File: src/rtl/fft_stage_sequencer_if.sv
// Handshake and strobe bundle between an FFT stage sequencer and its requester/address generator.
// With FFT_SEQ_STALL_EN defined the bundle also carries a stall input to the sequencer.
interface fft_stage_sequencer_if #(
  parameter int NUMSTAGES = 5
) ();
  localparam int CNT_W = NUMSTAGES - 2;

  logic             start;
  logic             ready;
  logic             busy;
  logic [CNT_W-1:0] counter_r;
  logic [2:0]       stage_num_r;
  logic             rd_en;
  logic             wr_en;
  logic [CNT_W-1:0] wr_counter;
  logic [2:0]       wr_stage;
  logic             stage_done;
  logic             done;
`ifdef FFT_SEQ_STALL_EN
  logic             stall;

  modport master (
    output start, stall,
    input  ready, busy, counter_r, stage_num_r, rd_en, wr_en,
    input  wr_counter, wr_stage, stage_done, done
  );

  modport slave (
    input  start, stall,
    output ready, busy, counter_r, stage_num_r, rd_en, wr_en,
    output wr_counter, wr_stage, stage_done, done
  );
`else
  modport master (
    output start,
    input  ready, busy, counter_r, stage_num_r, rd_en, wr_en,
    input  wr_counter, wr_stage, stage_done, done
  );

  modport slave (
    input  start,
    output ready, busy, counter_r, stage_num_r, rd_en, wr_en,
    output wr_counter, wr_stage, stage_done, done
  );
`endif
endinterface

File: src/rtl/fft_stage_sequencer.sv
// Stage/butterfly sequencer for an in-place radix-2 FFT: read strobes per stage, a drain gap, and a
// PIPE_LAT-delayed write strobe. Optional FFT_SEQ_STALL_EN adds a stall input that freezes the sequence.
module fft_stage_sequencer #(
  parameter int NUMSTAGES  = 5,
  parameter int NUMSAMPLES = 32,
  parameter int PIPE_LAT   = 2
) (
  input  logic                 clk,
  input  logic                 rst,
  fft_stage_sequencer_if.slave bus
);
  localparam int CNT_W = NUMSTAGES - 2;
  localparam int DRN_W = (PIPE_LAT > 1) ? $clog2(PIPE_LAT) : 1;
  localparam logic [CNT_W-1:0] CNT_LAST = CNT_W'(NUMSAMPLES / 4 - 1);
  localparam logic [DRN_W-1:0] DRN_LAST = DRN_W'(PIPE_LAT - 1);
  localparam logic [2:0]       STG_LAST = 3'(NUMSTAGES - 1);

  typedef enum logic [1:0] {IDLE, RUN, DRAIN} state_t;

  state_t                          state_q, state_d;
  logic [CNT_W-1:0]                cnt_q, cnt_d;
  logic [2:0]                      stg_q, stg_d;
  logic [DRN_W-1:0]                drn_q, drn_d;
  logic [PIPE_LAT-1:0]             wen_q, wen_d;
  logic [PIPE_LAT-1:0][CNT_W-1:0]  wcnt_q, wcnt_d;
  logic [PIPE_LAT-1:0][2:0]        wstg_q, wstg_d;

  logic stall;
  logic hold;
  logic rd_en;
  logic stage_done;
  logic done;

`ifdef FFT_SEQ_STALL_EN
  assign stall = bus.stall;
`else
  assign stall = 1'b0;
`endif
  // stall has no effect while idle, so a start is still accepted
  assign hold = stall && (state_q != IDLE);

  always_comb begin
    state_d    = state_q;
    cnt_d      = cnt_q;
    stg_d      = stg_q;
    drn_d      = drn_q;
    rd_en      = 1'b0;
    stage_done = 1'b0;
    done       = 1'b0;
    case (state_q)
      IDLE: begin
        if (bus.start) begin
          state_d = RUN;
          cnt_d   = '0;
          stg_d   = '0;
        end
      end
      RUN: begin
        if (!hold) begin
          rd_en = 1'b1;
          if (cnt_q == CNT_LAST) begin
            cnt_d   = '0;
            drn_d   = '0;
            state_d = DRAIN;
          end else begin
            cnt_d = cnt_q + CNT_W'(1);
          end
        end
      end
      DRAIN: begin
        if (!hold) begin
          if (drn_q == DRN_LAST) begin
            stage_done = 1'b1;
            drn_d      = '0;
            if (stg_q == STG_LAST) begin
              done    = 1'b1;
              stg_d   = '0;
              cnt_d   = '0;
              state_d = IDLE;
            end else begin
              stg_d   = stg_q + 3'd1;
              state_d = RUN;
            end
          end else begin
            drn_d = drn_q + DRN_W'(1);
          end
        end
      end
      default: state_d = IDLE;
    endcase
  end

  // Write-side delay line: {rd_en, counter, stage} shifted once per non-stalled cycle
  always_comb begin
    wen_d  = wen_q;
    wcnt_d = wcnt_q;
    wstg_d = wstg_q;
    if (!hold) begin
      wen_d[0]  = rd_en;
      wcnt_d[0] = cnt_q;
      wstg_d[0] = stg_q;
      for (int i = 1; i < PIPE_LAT; i++) begin
        wen_d[i]  = wen_q[i-1];
        wcnt_d[i] = wcnt_q[i-1];
        wstg_d[i] = wstg_q[i-1];
      end
    end
  end

  always_ff @(posedge clk) begin
    if (rst) begin
      state_q <= IDLE;
      cnt_q   <= '0;
      stg_q   <= '0;
      drn_q   <= '0;
      wen_q   <= '0;
      wcnt_q  <= '0;
      wstg_q  <= '0;
    end else begin
      state_q <= state_d;
      cnt_q   <= cnt_d;
      stg_q   <= stg_d;
      drn_q   <= drn_d;
      wen_q   <= wen_d;
      wcnt_q  <= wcnt_d;
      wstg_q  <= wstg_d;
    end
  end

  assign bus.ready       = (state_q == IDLE);
  assign bus.busy        = (state_q == RUN) || (state_q == DRAIN);
  assign bus.counter_r   = cnt_q;
  assign bus.stage_num_r = stg_q;
  assign bus.rd_en       = rd_en;
  assign bus.wr_en       = wen_q[PIPE_LAT-1] && !hold;
  assign bus.wr_counter  = wcnt_q[PIPE_LAT-1];
  assign bus.wr_stage    = wstg_q[PIPE_LAT-1];
  assign bus.stage_done  = stage_done;
  assign bus.done        = done;
endmodule

File: src/flat_wrapper.sv
// flat-port wrapper written by rule: the top's interface ports become plain ports
module fft_stage_sequencer_flat 
#(
  parameter int NUMSTAGES  = 5,
  parameter int NUMSAMPLES = 32,
  parameter int PIPE_LAT   = 2
)
  (clk, rst, bus_start, bus_ready, bus_busy, bus_counter_r, bus_stage_num_r, bus_rd_en, bus_wr_en, bus_wr_counter, bus_wr_stage, bus_stage_done, bus_done);
  fft_stage_sequencer_if #(.NUMSTAGES(NUMSTAGES)) bus_i ();
  input  logic clk;
  input  logic rst;
  input wire logic [$bits(bus_i.start)-1:0] bus_start;
  output wire logic [$bits(bus_i.ready)-1:0] bus_ready;
  output wire logic [$bits(bus_i.busy)-1:0] bus_busy;
  output wire logic [$bits(bus_i.counter_r)-1:0] bus_counter_r;
  output wire logic [$bits(bus_i.stage_num_r)-1:0] bus_stage_num_r;
  output wire logic [$bits(bus_i.rd_en)-1:0] bus_rd_en;
  output wire logic [$bits(bus_i.wr_en)-1:0] bus_wr_en;
  output wire logic [$bits(bus_i.wr_counter)-1:0] bus_wr_counter;
  output wire logic [$bits(bus_i.wr_stage)-1:0] bus_wr_stage;
  output wire logic [$bits(bus_i.stage_done)-1:0] bus_stage_done;
  output wire logic [$bits(bus_i.done)-1:0] bus_done;
  assign bus_i.start = bus_start;
  assign bus_ready = bus_i.ready;
  assign bus_busy = bus_i.busy;
  assign bus_counter_r = bus_i.counter_r;
  assign bus_stage_num_r = bus_i.stage_num_r;
  assign bus_rd_en = bus_i.rd_en;
  assign bus_wr_en = bus_i.wr_en;
  assign bus_wr_counter = bus_i.wr_counter;
  assign bus_wr_stage = bus_i.wr_stage;
  assign bus_stage_done = bus_i.stage_done;
  assign bus_done = bus_i.done;
  fft_stage_sequencer #(.NUMSTAGES(NUMSTAGES), .NUMSAMPLES(NUMSAMPLES), .PIPE_LAT(PIPE_LAT)) u_core (.clk(clk), .rst(rst), .bus(bus_i));
endmodule
File: config.mk
export PLATFORM = asap7
export DESIGN_NAME = fft_stage_sequencer_flat
export DESIGN_NICKNAME = d
export VERILOG_FILES = /design/src/rtl/fft_stage_sequencer_if.sv /design/src/rtl/fft_stage_sequencer.sv /design/src/flat_wrapper.sv
export SDC_FILE = /design/constraint.sdc
export NUM_CORES = 1
export LEC_CHECK = 0
export ABC_AREA = 1
export BUFFER_PORTS_ARGS = -buffer_cell BUFx4_ASAP7_75t_R
export CORE_UTILIZATION = 60
export CORNER = TC
export CTS_BUF_LIST = BUFx16f_ASAP7_75t_R
export CTS_CLUSTER_SIZE = 12
export DETAILED_ROUTE_END_ITERATION = 16
export HOLD_SLACK_MARGIN = 2.0
export PLACE_DENSITY = 0.85
export SETUP_SLACK_MARGIN = 30.0
export SYNTH_ARGS = -nofsm -noshare
export SYNTH_HDL_FRONTEND = slang
export SYNTH_SLANG_ARGS = --single-unit
File: constraint.sdc
# times in ps, capacitances in fF
create_clock -name clk -period 530 [get_ports clk]
set_input_delay 79.5 -clock clk [delete_from_list [all_inputs] [get_ports clk]]
set_output_delay 79.5 -clock clk [all_outputs]
set_load 0.5 [all_outputs]
; ---- Word level (Yosys, flattened, before mapping)
; Index checks and enable logic that the tools add are counted.
[classes]
addsub = 3
n_reduce_logical = 9
eq_ne = 8
n_mux = 22
[op_table]
columns = op, n
row1 = 3-bit two-way mux, 6
row2 = 1-bit two-way mux, 9
row3 = 3-bit one-hot mux with 3 select lines, 1
row4 = "3-bit by 1-bit adder with 3-bit output, second input constant", 2
row5 = "3-bit == test, second input constant", 2
row6 = 2-bit two-way mux, 3
row7 = "2-bit by 1-bit inequality test with 1-bit output, second input constant", 3
row8 = 2-bit one-hot mux with 3 select lines, 1
row9 = 3-bit one-hot mux with 2 select lines, 1
row10 = 3-bit AND reduction, 2
row11 = 4-bit AND reduction, 1
row12 = 2-bit nonzero test, 2
row13 = 3-bit nonzero test, 1
row14 = "2-bit by 1-bit == test with 1-bit output, second input constant", 1
row15 = "2-bit == test, second input constant", 1
row16 = 2-bit zero test, 1
row17 = "2-bit inequality test, second input constant", 1
row18 = 1-bit one-hot mux with 2 select lines, 1
row19 = 2-bit AND reduction, 1
row20 = "1-bit adder, second input constant", 1
row21 = 1-bit logical OR, 1
[word_totals]
in_bits = 3
regBits = 23
output_inout_bits = 18
word_cells = 51

; ---- Logic depth before layout (Yosys ltp)
; Gate-level depths: netlist of run 1.
[depth]
word_depth = 4
mapped_depth = 7
ltp_nobuf = 6

; ---- Least setup slack after synthesis of run 1
; No wires, ideal clock.
[synth_path]
path_kind = register -> output
startpoint = register u_core.stg_q[0], in the netlist u_core.bus.stage_num_r[0]
endpoint = output bus_done
required_time_ps = 450.5
slack_ps = 310.6
stages_incl_launch_ff = 4
t_arrival_ps = 139.9
path_cell_list = DFFHQNx1 -> NAND2x1 -> NOR2x1 -> AND2x2
[synth_between]
elab_chain_cells = 4
[synth_lines]
columns = item, line
row1 = "start, declared", fft_stage_sequencer.sv:22  ; logic [2:0] stg_q, stg_d;
row2 = "start signal, assigned", fft_stage_sequencer.sv:122  ; stg_q <= stg_d;
row3 = 3-bit == test, fft_stage_sequencer.sv:75  ; if (stg_q == STG_LAST) begin
row4 = 1-bit two-way mux, fft_stage_sequencer.sv:75
row5 = 1-bit two-way mux, fft_stage_sequencer.sv:72  ; if (drn_q == DRN_LAST) begin
row6 = 1-bit two-way mux, fft_stage_sequencer.sv:50  ; case (state_q)
row7 = "end, declared", flat_wrapper.sv:22  ; output wire logic [$bits(bus_i.done)-1:0] bus_done;
; No other way between the ends.

; ---- Worst setup path in the final report of run 1
[layout_path]
startpoint = register u_core.state_q[0]
endpoint = output bus_busy
[layout_between]
elab_chain_cells = 2
elab_cells_between_ends = 3
[layout_lines]
columns = item, line
row1 = "start, declared", fft_stage_sequencer.sv:20  ; state_t state_q, state_d;
row2 = "start signal, assigned", fft_stage_sequencer.sv:120  ; state_q <= state_d;
row3 = 2-bit by 1-bit == test with 1-bit output or 2-bit == test (tied branches), fft_stage_sequencer.sv:131  ; assign bus.busy = (state_q == RUN) || (state_q == DRAIN);
row4 = 1-bit logical OR *, fft_stage_sequencer.sv:131
row5 = "end, declared", flat_wrapper.sv:14  ; output wire logic [$bits(bus_i.busy)-1:0] bus_busy;
; Mark *: on every way between the ends. The rest lies on a longest branch, timed or not.

==> out/qor.txt, run 1 <==
Pwr per Cell Area -> 6680 nW/um2
post-synth net total -> 124
share of cells above drive strength 1 -> 29.6%
port buffer count -> 20
full die area -> 52.6 um2
Nets -> 139
Sw Ratio -> 22.3%
Max Slew Vio Count -> 0
synthesized flop and latch total -> 23
row count -> 19
Congestion Overflow GR -> 0
Worst Skew -> 1.45 ps
CTS tree -> done
per-cell routed wire length -> 1.21 um
final wirelength -> 210 um
design area -> 19.6 um2
DR iter-0 viols -> 15
synthesized area -> 16.6 um2
first drt pass iteration count -> 2
Die X -> 7.26 um
clk buf depth -> 2
antenna viol nets, final -> 0
crit-path max FO -> 8
number of H-tree levels -> 1
Hold Buf Count CTS -> 0
overall routing resource usage -> 5.65%
DP Area -> 18.6 um2
clock-pin slew on the worst setup and hold paths -> 10 ps
Synth Flop Type -> DFFHQNx1
Period minus WS final -> 333 ps
most frequent cells in the layout -> 28 x NOR2x1, 23 x DFFHQNx1, 20 x BUFx4, 18 x INVx1
Worst Tran Pin Value -> 138 ps
fmax -> 3.00 GHz
RSZ-0062 raised after global routing -> no
sequential area share after synthesis -> 40.5%
sequential fraction of design power -> 43.9%
Worst Path Required -> 451 ps
DRC -> 0
number of global-route vias before repair -> 888
total CTS buffers -> 3
latest clock arrival within the worst-skew pair -> 36 ps
Max Cap Viol -> 0
most common cell after layout, fill and taps aside -> NOR2x1
critical-path cell list -> INVx5 -> NOR2x2 -> NOR2x1 -> INVx1 -> BUFx4
async set-reset flop share out of synthesis -> 0%
Worst Setup SP -> u_core.state_q[0]$_SDFFE_PP0P_
Relative slew margins -> 56.8%
Layout area overhead -> 18.3%
status -> finished, final reports clean
hold wc startpoint -> u_core.wcnt_q[0]$_SDFF_PP0_
Hold Slack -> 48.9 ps
Yosys cell types -> 26
Root Driver -> BUFx16f
clock sink count -> 23
Ys Warns -> 1
die height -> 7.26 um
Startpoint Class -> register
Vias/cell -> 5.15
ANT cells -> 0
Worst Path Arrival -> 254 ps
Crit path largest cell delay -> 109 ps
VDD IR-drop max -> 4180 uV
internal power -> 102 uW
via count -> 891
Min-Delay Path Class -> reg -> reg
post_cts resized -> 0
Starting Density -> 62.3%
Final setup viols -> 0
post-CTS setup buffer count -> 0
first-pass GRT wire length -> 375 um
post-detail-place hpwl -> 171 um
I/O pin count -> 21
switching power -> 29.3 uW
largest net degree at the start of global routing -> 21
Layout Utilization -> 73.7%
mean post-synth cell area -> 0.137 um2
Period Utilization, post-route -> 62.9%
Leak -> 17.9 nW
crit end category -> output port
type of the worst setup path -> reg -> out
Final Hold Fails -> 0
Clock Power Share -> 43.9%
Reg-to-Reg Start -> u_core.state_q[0]$_SDFFE_PP0P_
GPL Wtd Cong -> 0.498
CP max stage cell -> DFFHQNx1
cell count after synthesis -> 121
Core ar. -> 26.6 um2
Gate power share -> 12.2%
setup TNS -> 0 ps
==> worst max-delay path: cells and delay by family (launching register included) <==
family	cells	cell delay, ps
DFF	1	109
and+or+nand+nor	2	42
buffers and inverters	3	65
==> registers in the layout, summed over array words and instances, names as in the netlist <==
signal                  count
u_core.wen_q                2
u_core.wstg_q               3
u_core.state_q              2
u_core.drn_q                1
u_core.bus.wr_counter       3
u_core.wcnt_q               3
u_core.bus.wr_stage         3
u_core.bus.counter_r        3
u_core.bus.stage_num_r      3
==> cell type report <==
| type | instances | area (um2) |
|---|---|---|
| multi-input cells | 67 | 7.64 |
| fillers | 142 | 6.98 |
| inverters | 21 | 1.11 |
| flip-flops and latches | 23 | 6.71 |
| clock inverters | 1 | 0.0437 |
| repair buffers | 20 | 2.04 |
| well taps | 38 | 1.11 |
| clock buffers | 3 | 0.962 |
==> synthesized netlist by cell type (2+ instances only) <==
cell	n	area [um2]
NOR2x1	28	2.45
DFFHQNx1	23	6.71
INVx1	17	0.744
AOI21x1	7	0.816
BUFx2	7	0.510
OAI21x1	7	0.816
NAND2x1	6	0.525
NOR2x2	3	0.437
BUFx12f	2	0.525
INVx2	2	0.117
NAND2x2	2	0.292
NAND3x1	2	0.321
XOR2x2	2	0.321
==> metrics by stage <==
stage          setup WS, ps  std cells  power, mW
6_report                197        173      0.131
3_5_place_dp            236        169     0.0748
3_3_place_gp            241        169     0.0746
2_1_floorplan           311        121     0.0722
5_1_grt                 187        173      0.134
4_1_cts                 196        173      0.132
==> logic make-up (layout without fill, tap and decap cells) <==
| kind of cell | count (synthesis) | after routing | share of synthesized area (%) |
|---|---|---|---|
| AOI/OAI and AO/OA | 16 | 16 | 11.7 |
| xor gates and xnor gates | 2 | 2 | 1.93 |
| buffers and inverters | 31 | 45 | 13.5 |
| DFF | 23 | 23 | 40.5 |
| and+or+nand+nor | 49 | 49 | 32.5 |
==> power groups by stage <==
stage,logic (mW),registers (mW),clock network (mW)
5_1_grt,0.0167,0.0577,0.0597
6_report,0.0159,0.0576,0.0576
4_1_cts,0.0161,0.0576,0.0583
3_3_place_gp,0.0159,0.0587,0
3_5_place_dp,0.0160,0.0588,0
2_1_floorplan,0.0145,0.0577,0
==> routing by layer <==
metal,vias up,global-route usage (%),wire length [um]
M1,383,-,-
M2,465,12.0,81
M3,30,11.0,105
M4,13,2.19,16
M5,0,2.57,7
M6,0,0,0
M7,-,0,0
==> final timing paths <==
path	to	depth (start not counted)	slack, ps
max	bus_busy	5	197
min	u_core.bus.wr_counter[0]$_SDFF_PP0_	1	49
max reg2reg	u_core.bus.stage_num_r[2]$_SDFFE_PP0P_	6	292
min reg2reg	u_core.bus.wr_counter[0]$_SDFF_PP0_	1	49
Note: power is estimated with default switching activity, not from simulation.
==> run 2: changes to the inputs <==
- ABC_AREA: 1 -> 0
- CORE_UTILIZATION: 60 -> 54
- PLACE_DENSITY: 0.85 -> 0.79
- clock period: 530 -> 310 ps (I/O delays scaled with it)
==> out/qor.txt, run 2 <==
status -> finished, final reports clean
I/O pin count -> 21
Min-Delay Path Class -> in -> reg
share of cells above drive strength 1 -> 38.7%
Worst Tran Pin Value -> 59.3 ps
mean post-synth cell area -> 0.134 um2
Crit path largest cell delay -> 82 ps
Synth top area share -> 45.6%
Core ar. -> 26.6 um2
most frequent cells in the layout -> 22 x DFFHQNx1, 20 x BUFx4, 17 x NOR2x1, 14 x INVx1
flip-flop and latch area -> 6.72 um2
clock sink count -> 23
Worst Path Arrival -> 226 ps
Synth Flop Type -> DFFHQNx1
RSZ-0062 raised after global routing -> no
full die area -> 52.1 um2
Max Cap Viol -> 0
Pwr Total -> 253 uW
Period Utilization, post-route -> 87.8%
number of H-tree levels -> 1
per-cell routed wire length -> 1.29 um
Congestion Overflow GR -> 0
CTS tree -> done
antenna viol nets, final -> 0
Vias/cell -> 5.75
VDD IR-drop max -> 7650 uV
synthesized flop and latch total -> 23
most numerous cell in the Yosys netlist -> DFFHQNx1
post-detail-place hpwl -> 164 um
design area -> 18.3 um2
DP Area -> 17.0 um2
Die X -> 7.22 um
Max Slew Vio Count -> 0
synthesized area -> 14.7 um2
type of the worst setup path -> reg -> out
Pwr per Cell Area -> 13900 nW/um2
async set-reset flop share out of synthesis -> 0%
clock-pin slew on the worst setup and hold paths -> 11 ps
Period minus WS final -> 272 ps
Starting Density -> 55.3%
total CTS buffers -> 3
Relative slew margins -> 81.5%
cell count after synthesis -> 110
Ys Warns -> 1
Startpoint Class -> register
sequential area share after synthesis -> 45.6%
setup TNS -> 0 ps
Fillers -> 129
clk buf depth -> 2
largest net degree at the start of global routing -> 19
Root Driver -> BUFx16f
routed wl M4 -> 22 um
Worst Path Required -> 264 ps
post-synth net total -> 113
DR iter-0 viols -> 29
port buffer count -> 20
first drt pass iteration count -> 2
crit-path max FO -> 9
leading post-synthesis cells by cell area -> DFFHQNx1 46%, NOR2x1 10%, INVx1 4.2%
final wirelength -> 209 um
Worst Skew -> 1.54 ps
via count -> 931
M2 Wirelength -> 80 um
GPL Wtd Cong -> 0.520
most common cell after layout, fill and taps aside -> DFFHQNx1
number of global-route vias before repair -> 866
Yosys cell types -> 28
leading area contributor after synthesis -> DFFHQNx1
Final Hold Fails -> 0
Nets -> 128
critical-path cell list -> NAND2x1 -> INVx1 -> OR2x2 -> BUFx4
ANT cells -> 0
crit end category -> output port
Leak -> 17.8 nW
CP max stage cell -> DFFHQNx2
post-CTS setup buffer count -> 0
die height -> 7.22 um
DRC -> 0
row count -> 19
Final setup viols -> 0
Layout area overhead -> 24.3%
overall routing resource usage -> 5.51%
fmax -> 3.67 GHz
M3 wire length -> 98 um
Multi-input gate area -> 6.14 um2
latest clock arrival within the worst-skew pair -> 36 ps
first-pass GRT wire length -> 370 um
Post-synth top cells -> 23 x DFFHQNx1, 17 x NOR2x1, 14 x INVx1
[run 2: changes by cell type in the layout (fill, tap and decap cells not counted), moves of 3 or more]
cell / before / now
AND2x2: 1 / 6
AND3x1: 1 / 6
AO32x1: 0 / 3
AOI21x1: 7 / 1
INVx1: 18 / 14
NAND2x1: 6 / 1
NOR2x1: 28 / 17
NOR2x2: 3 / 0
OA21x2: 0 / 4
OAI21x1: 7 / 1
OR3x1: 1 / 4
[run 2: what timing repair did]
item	4_1_cts	5_1_grt
hold buffers	0	0
endpoints found under the setup margin	1	0
resized for setup	1	0
[run 2: routing by layer]
layer  share of wire, %  vias to the layer above  GRT usage (%)
M1                    -                      376              -
M6                    0                        0              0
M3                   47                       53           10.5
M7                    0                        -              0
M4                   11                       11           2.54
M2                   38                      491           12.1
M5                  3.3                        0           1.93
[run 2: logic make-up (layout without fill, tap and decap cells)]
family	count (synthesis)	count (layout)	synth area share, %
XOR/XNOR	1	1	1.09
buffers and inverters	29	43	12.6
flip-flops	23	23	45.6
AND/OR/NAND/NOR	39	39	23.8
AO/OA/AOI/OAI	18	18	16.9
[run 2: worst paths after layout]
kind	cells past startpoint	from	slack (ps)	end
hold / removal	2	rst	45	u_core.bus.counter_r[2]$_SDFFE_PP0P_
hold reg to reg	1	u_core.wcnt_q[2]$_SDFF_PP0_	49	u_core.bus.wr_counter[2]$_SDFF_PP0_
setup / recovery	4	u_core.state_q[1]$_SDFFE_PP0P_	38	bus_busy
setup reg to reg	4	u_core.state_q[1]$_SDFFE_PP0P_	98	u_core.bus.counter_r[1]$_SDFFE_PP0P_
[run 2: cell type report]
type	count	share of cell area [%]
Tap cell	38	6.07
Inverter	18	4.87
Timing Repair Buffer	21	11.7
Clock buffer	4	7.02
Multi-Input combinational cell	58	33.6
Sequential cell	23	36.8
[run 2: through the flow]
stage	instances	setup WS [ps]	hold WS (ps)	util [%]
2_1_floorplan	110	111	48.8	-
3_3_place_gp	158	71.0	48.9	63.8
3_5_place_dp	158	68.0	49.2	63.8
4_1_cts	162	38.7	45.2	68.7
5_1_grt	162	31.0	46.1	68.7
6_report	162	37.8	44.6	68.7
[run 2: power by group]
| group | internal (mW) | switching [mW] | total [mW] |
|---|---|---|---|
| combinational | 0.0174 | 0.0150 | 0.0324 |
| clock | 0.0890 | 0.0330 | 0.122 |
| sequential | 0.0942 | 0.00440 | 0.0986 |
[run 2: critical path, delay by kind of cell, from the launching register on]
kind          cells  cell delay (ps)
buf+inv           2               42
simple gates      2               64
flops             1               82
==> run 3: changes to the inputs <==
--- a/config.mk
+++ b/config.mk
@@ -17,2 +17,3 @@
 export SETUP_SLACK_MARGIN = 30.0
+export SLEW_MARGIN = 5
 export SYNTH_ARGS = -nofsm -noshare
==> constraint.sdc (replaced) <==
# times in ps, capacitances in fF
create_clock -name clk -period 310 [get_ports clk]
set_input_delay 62 -clock clk [delete_from_list [all_inputs] [get_ports clk]]
set_output_delay 62 -clock clk [all_outputs]
set_load 0.5 [all_outputs]
==> out/qor.txt, run 3 (synthesis gave the netlist of run 2 again) <==
RSZ-0062 raised after global routing -> yes
VDD IR-drop max -> 7380 uV
pre-CTS setup slack -> 52.9 ps
die height -> 7.22 um
type of the worst setup path -> reg -> out
Leak -> 17.9 nW
worst path buffer plus inverter count -> 3
row count -> 19
final worst slack -> 34.6 ps
Hold Slack -> 49.2 ps
CP max stage cell -> DFFHQNx2
largest net degree at the start of global routing -> 19
number of global-route vias before repair -> 875
critical-path cell list -> INVx3 -> NAND2x1 -> INVx1 -> OR2x2 -> BUFx4
GPL Wtd Cong -> 0.510
setup TNS -> 0 ps
Pwr per Cell Area -> 12700 nW/um2
Min-Delay Path Class -> reg -> reg
DRC -> 0
Pwr Total -> 232 uW
Final setup viols -> 0
latest clock arrival within the worst-skew pair -> 36 ps
full die area -> 52.1 um2
status -> finished, final reports clean
Worst Path Arrival -> 213 ps
per-cell routed wire length -> 1.28 um
most frequent cells in the layout -> 21 x DFFHQNx1, 20 x BUFx4, 17 x NOR2x1, 15 x INVx1, 6 x AND2x2
design area -> 18.3 um2
final wirelength -> 212 um
via count -> 923
ANT cells -> 0
total CTS buffers -> 3
port buffer count -> 20
Die X -> 7.22 um
post-detail-place hpwl -> 156 um
CTS tree -> done
Layout area overhead -> 24.4%
Vias/cell -> 5.59
Relative slew margins -> 81.8%
Core ar. -> 26.6 um2
Final Hold Fails -> 0
crit end category -> output port
Fillers -> 128
Hold Buf Count CTS -> 0
most common cell after layout, fill and taps aside -> DFFHQNx1
clock-pin slew on the worst setup and hold paths -> 10 ps
Starting Density -> 55.3%
Period Utilization, post-route -> 88.8%
first-pass GRT wire length -> 367 um
Nets -> 131
clock sink count -> 23
Worst Path Required -> 248 ps
hold-critical path depth -> 1
Max Slew Vio Count -> 0
fmax -> 3.63 GHz
number of H-tree levels -> 1
Crit path largest cell delay -> 68 ps
Startpoint Class -> register
overall routing resource usage -> 5.58%
crit-path leading delay family -> flip-flops
Max Cap Viol -> 0
Worst Tran Pin Value -> 58.3 ps
Congestion Overflow GR -> 0
WP depth -> 5
clk buf depth -> 2
DR iter-0 viols -> 29
antenna viol nets, final -> 0
I/O pin count -> 21
R2R depth -> 5
Worst Skew -> 1.27 ps
DP Area -> 17.0 um2
Root Driver -> BUFx16f
share of cells above drive strength 1 -> 40.9%
Period minus WS final -> 275 ps
crit-path max FO -> 5
first drt pass iteration count -> 2
[run 3: metrics by stage]
| stage | utilization [%] | cells |
|---|---|---|
| 6_report | 68.8 | 165 |
| 5_1_grt | 68.8 | 165 |
| 4_1_cts | 68.4 | 164 |
| 3_5_place_dp | 63.8 | 158 |
| 3_3_place_gp | 63.8 | 158 |
| 2_1_floorplan | - | 110 |
[run 3: report_power, final]
| part | switching, mW | leakage, nW | total, mW | internal, mW |
|---|---|---|---|---|
| combinational | 0.0157 | 11.1 | 0.0348 | 0.0191 |
| clock | 0.0308 | 1.56 | 0.0985 | 0.0676 |
| sequential | 0.00408 | 5.17 | 0.0986 | 0.0945 |
| total | 0.0506 | 17.9 | 0.232 | 0.181 |
[run 3: final cells by class]
class / count / area (um2) / area share, %
tap: 38 / 1.11 / 6.06
multi-input combinational: 58 / 6.15 / 33.7
timing repair buffer: 24 / 2.39 / 13.1
clock inverter: 1 / 0.0437 / 0.239
sequential: 23 / 6.74 / 36.8
inverter: 18 / 0.889 / 4.86
clock buffer: 3 / 0.962 / 5.26
[run 3: timing repair]
item                       4_1_cts  5_1_grt
setup buffers                    2        1
setup endpoints to repair        2        2
gates resized for setup          2        1
[run 3: path summary, 6_finish.rpt]
check	startpoint	endpoint	slack [ps]
setup / recovery	u_core.state_q[0]$_SDFFE_PP0P_	bus_busy	35
hold / removal	u_core.wstg_q[2]$_SDFF_PP0_	u_core.bus.wr_stage[2]$_SDFF_PP0_	49
setup reg to reg	u_core.state_q[1]$_SDFFE_PP0P_	u_core.bus.counter_r[1]$_SDFFE_PP0P_	92
hold reg to reg	u_core.wstg_q[2]$_SDFF_PP0_	u_core.bus.wr_stage[2]$_SDFF_PP0_	49
[run 3: layer usage]
layer / wire length [um] / global-route usage, % / vias to the layer above
M7: 0 / 0 / -
M6: 0 / 0 / 0
M5: 9 / 3.10 / 0
M4: 22 / 2.30 / 13
M3: 96 / 10.4 / 58
M2: 84 / 11.7 / 470
M1: - / - / 382
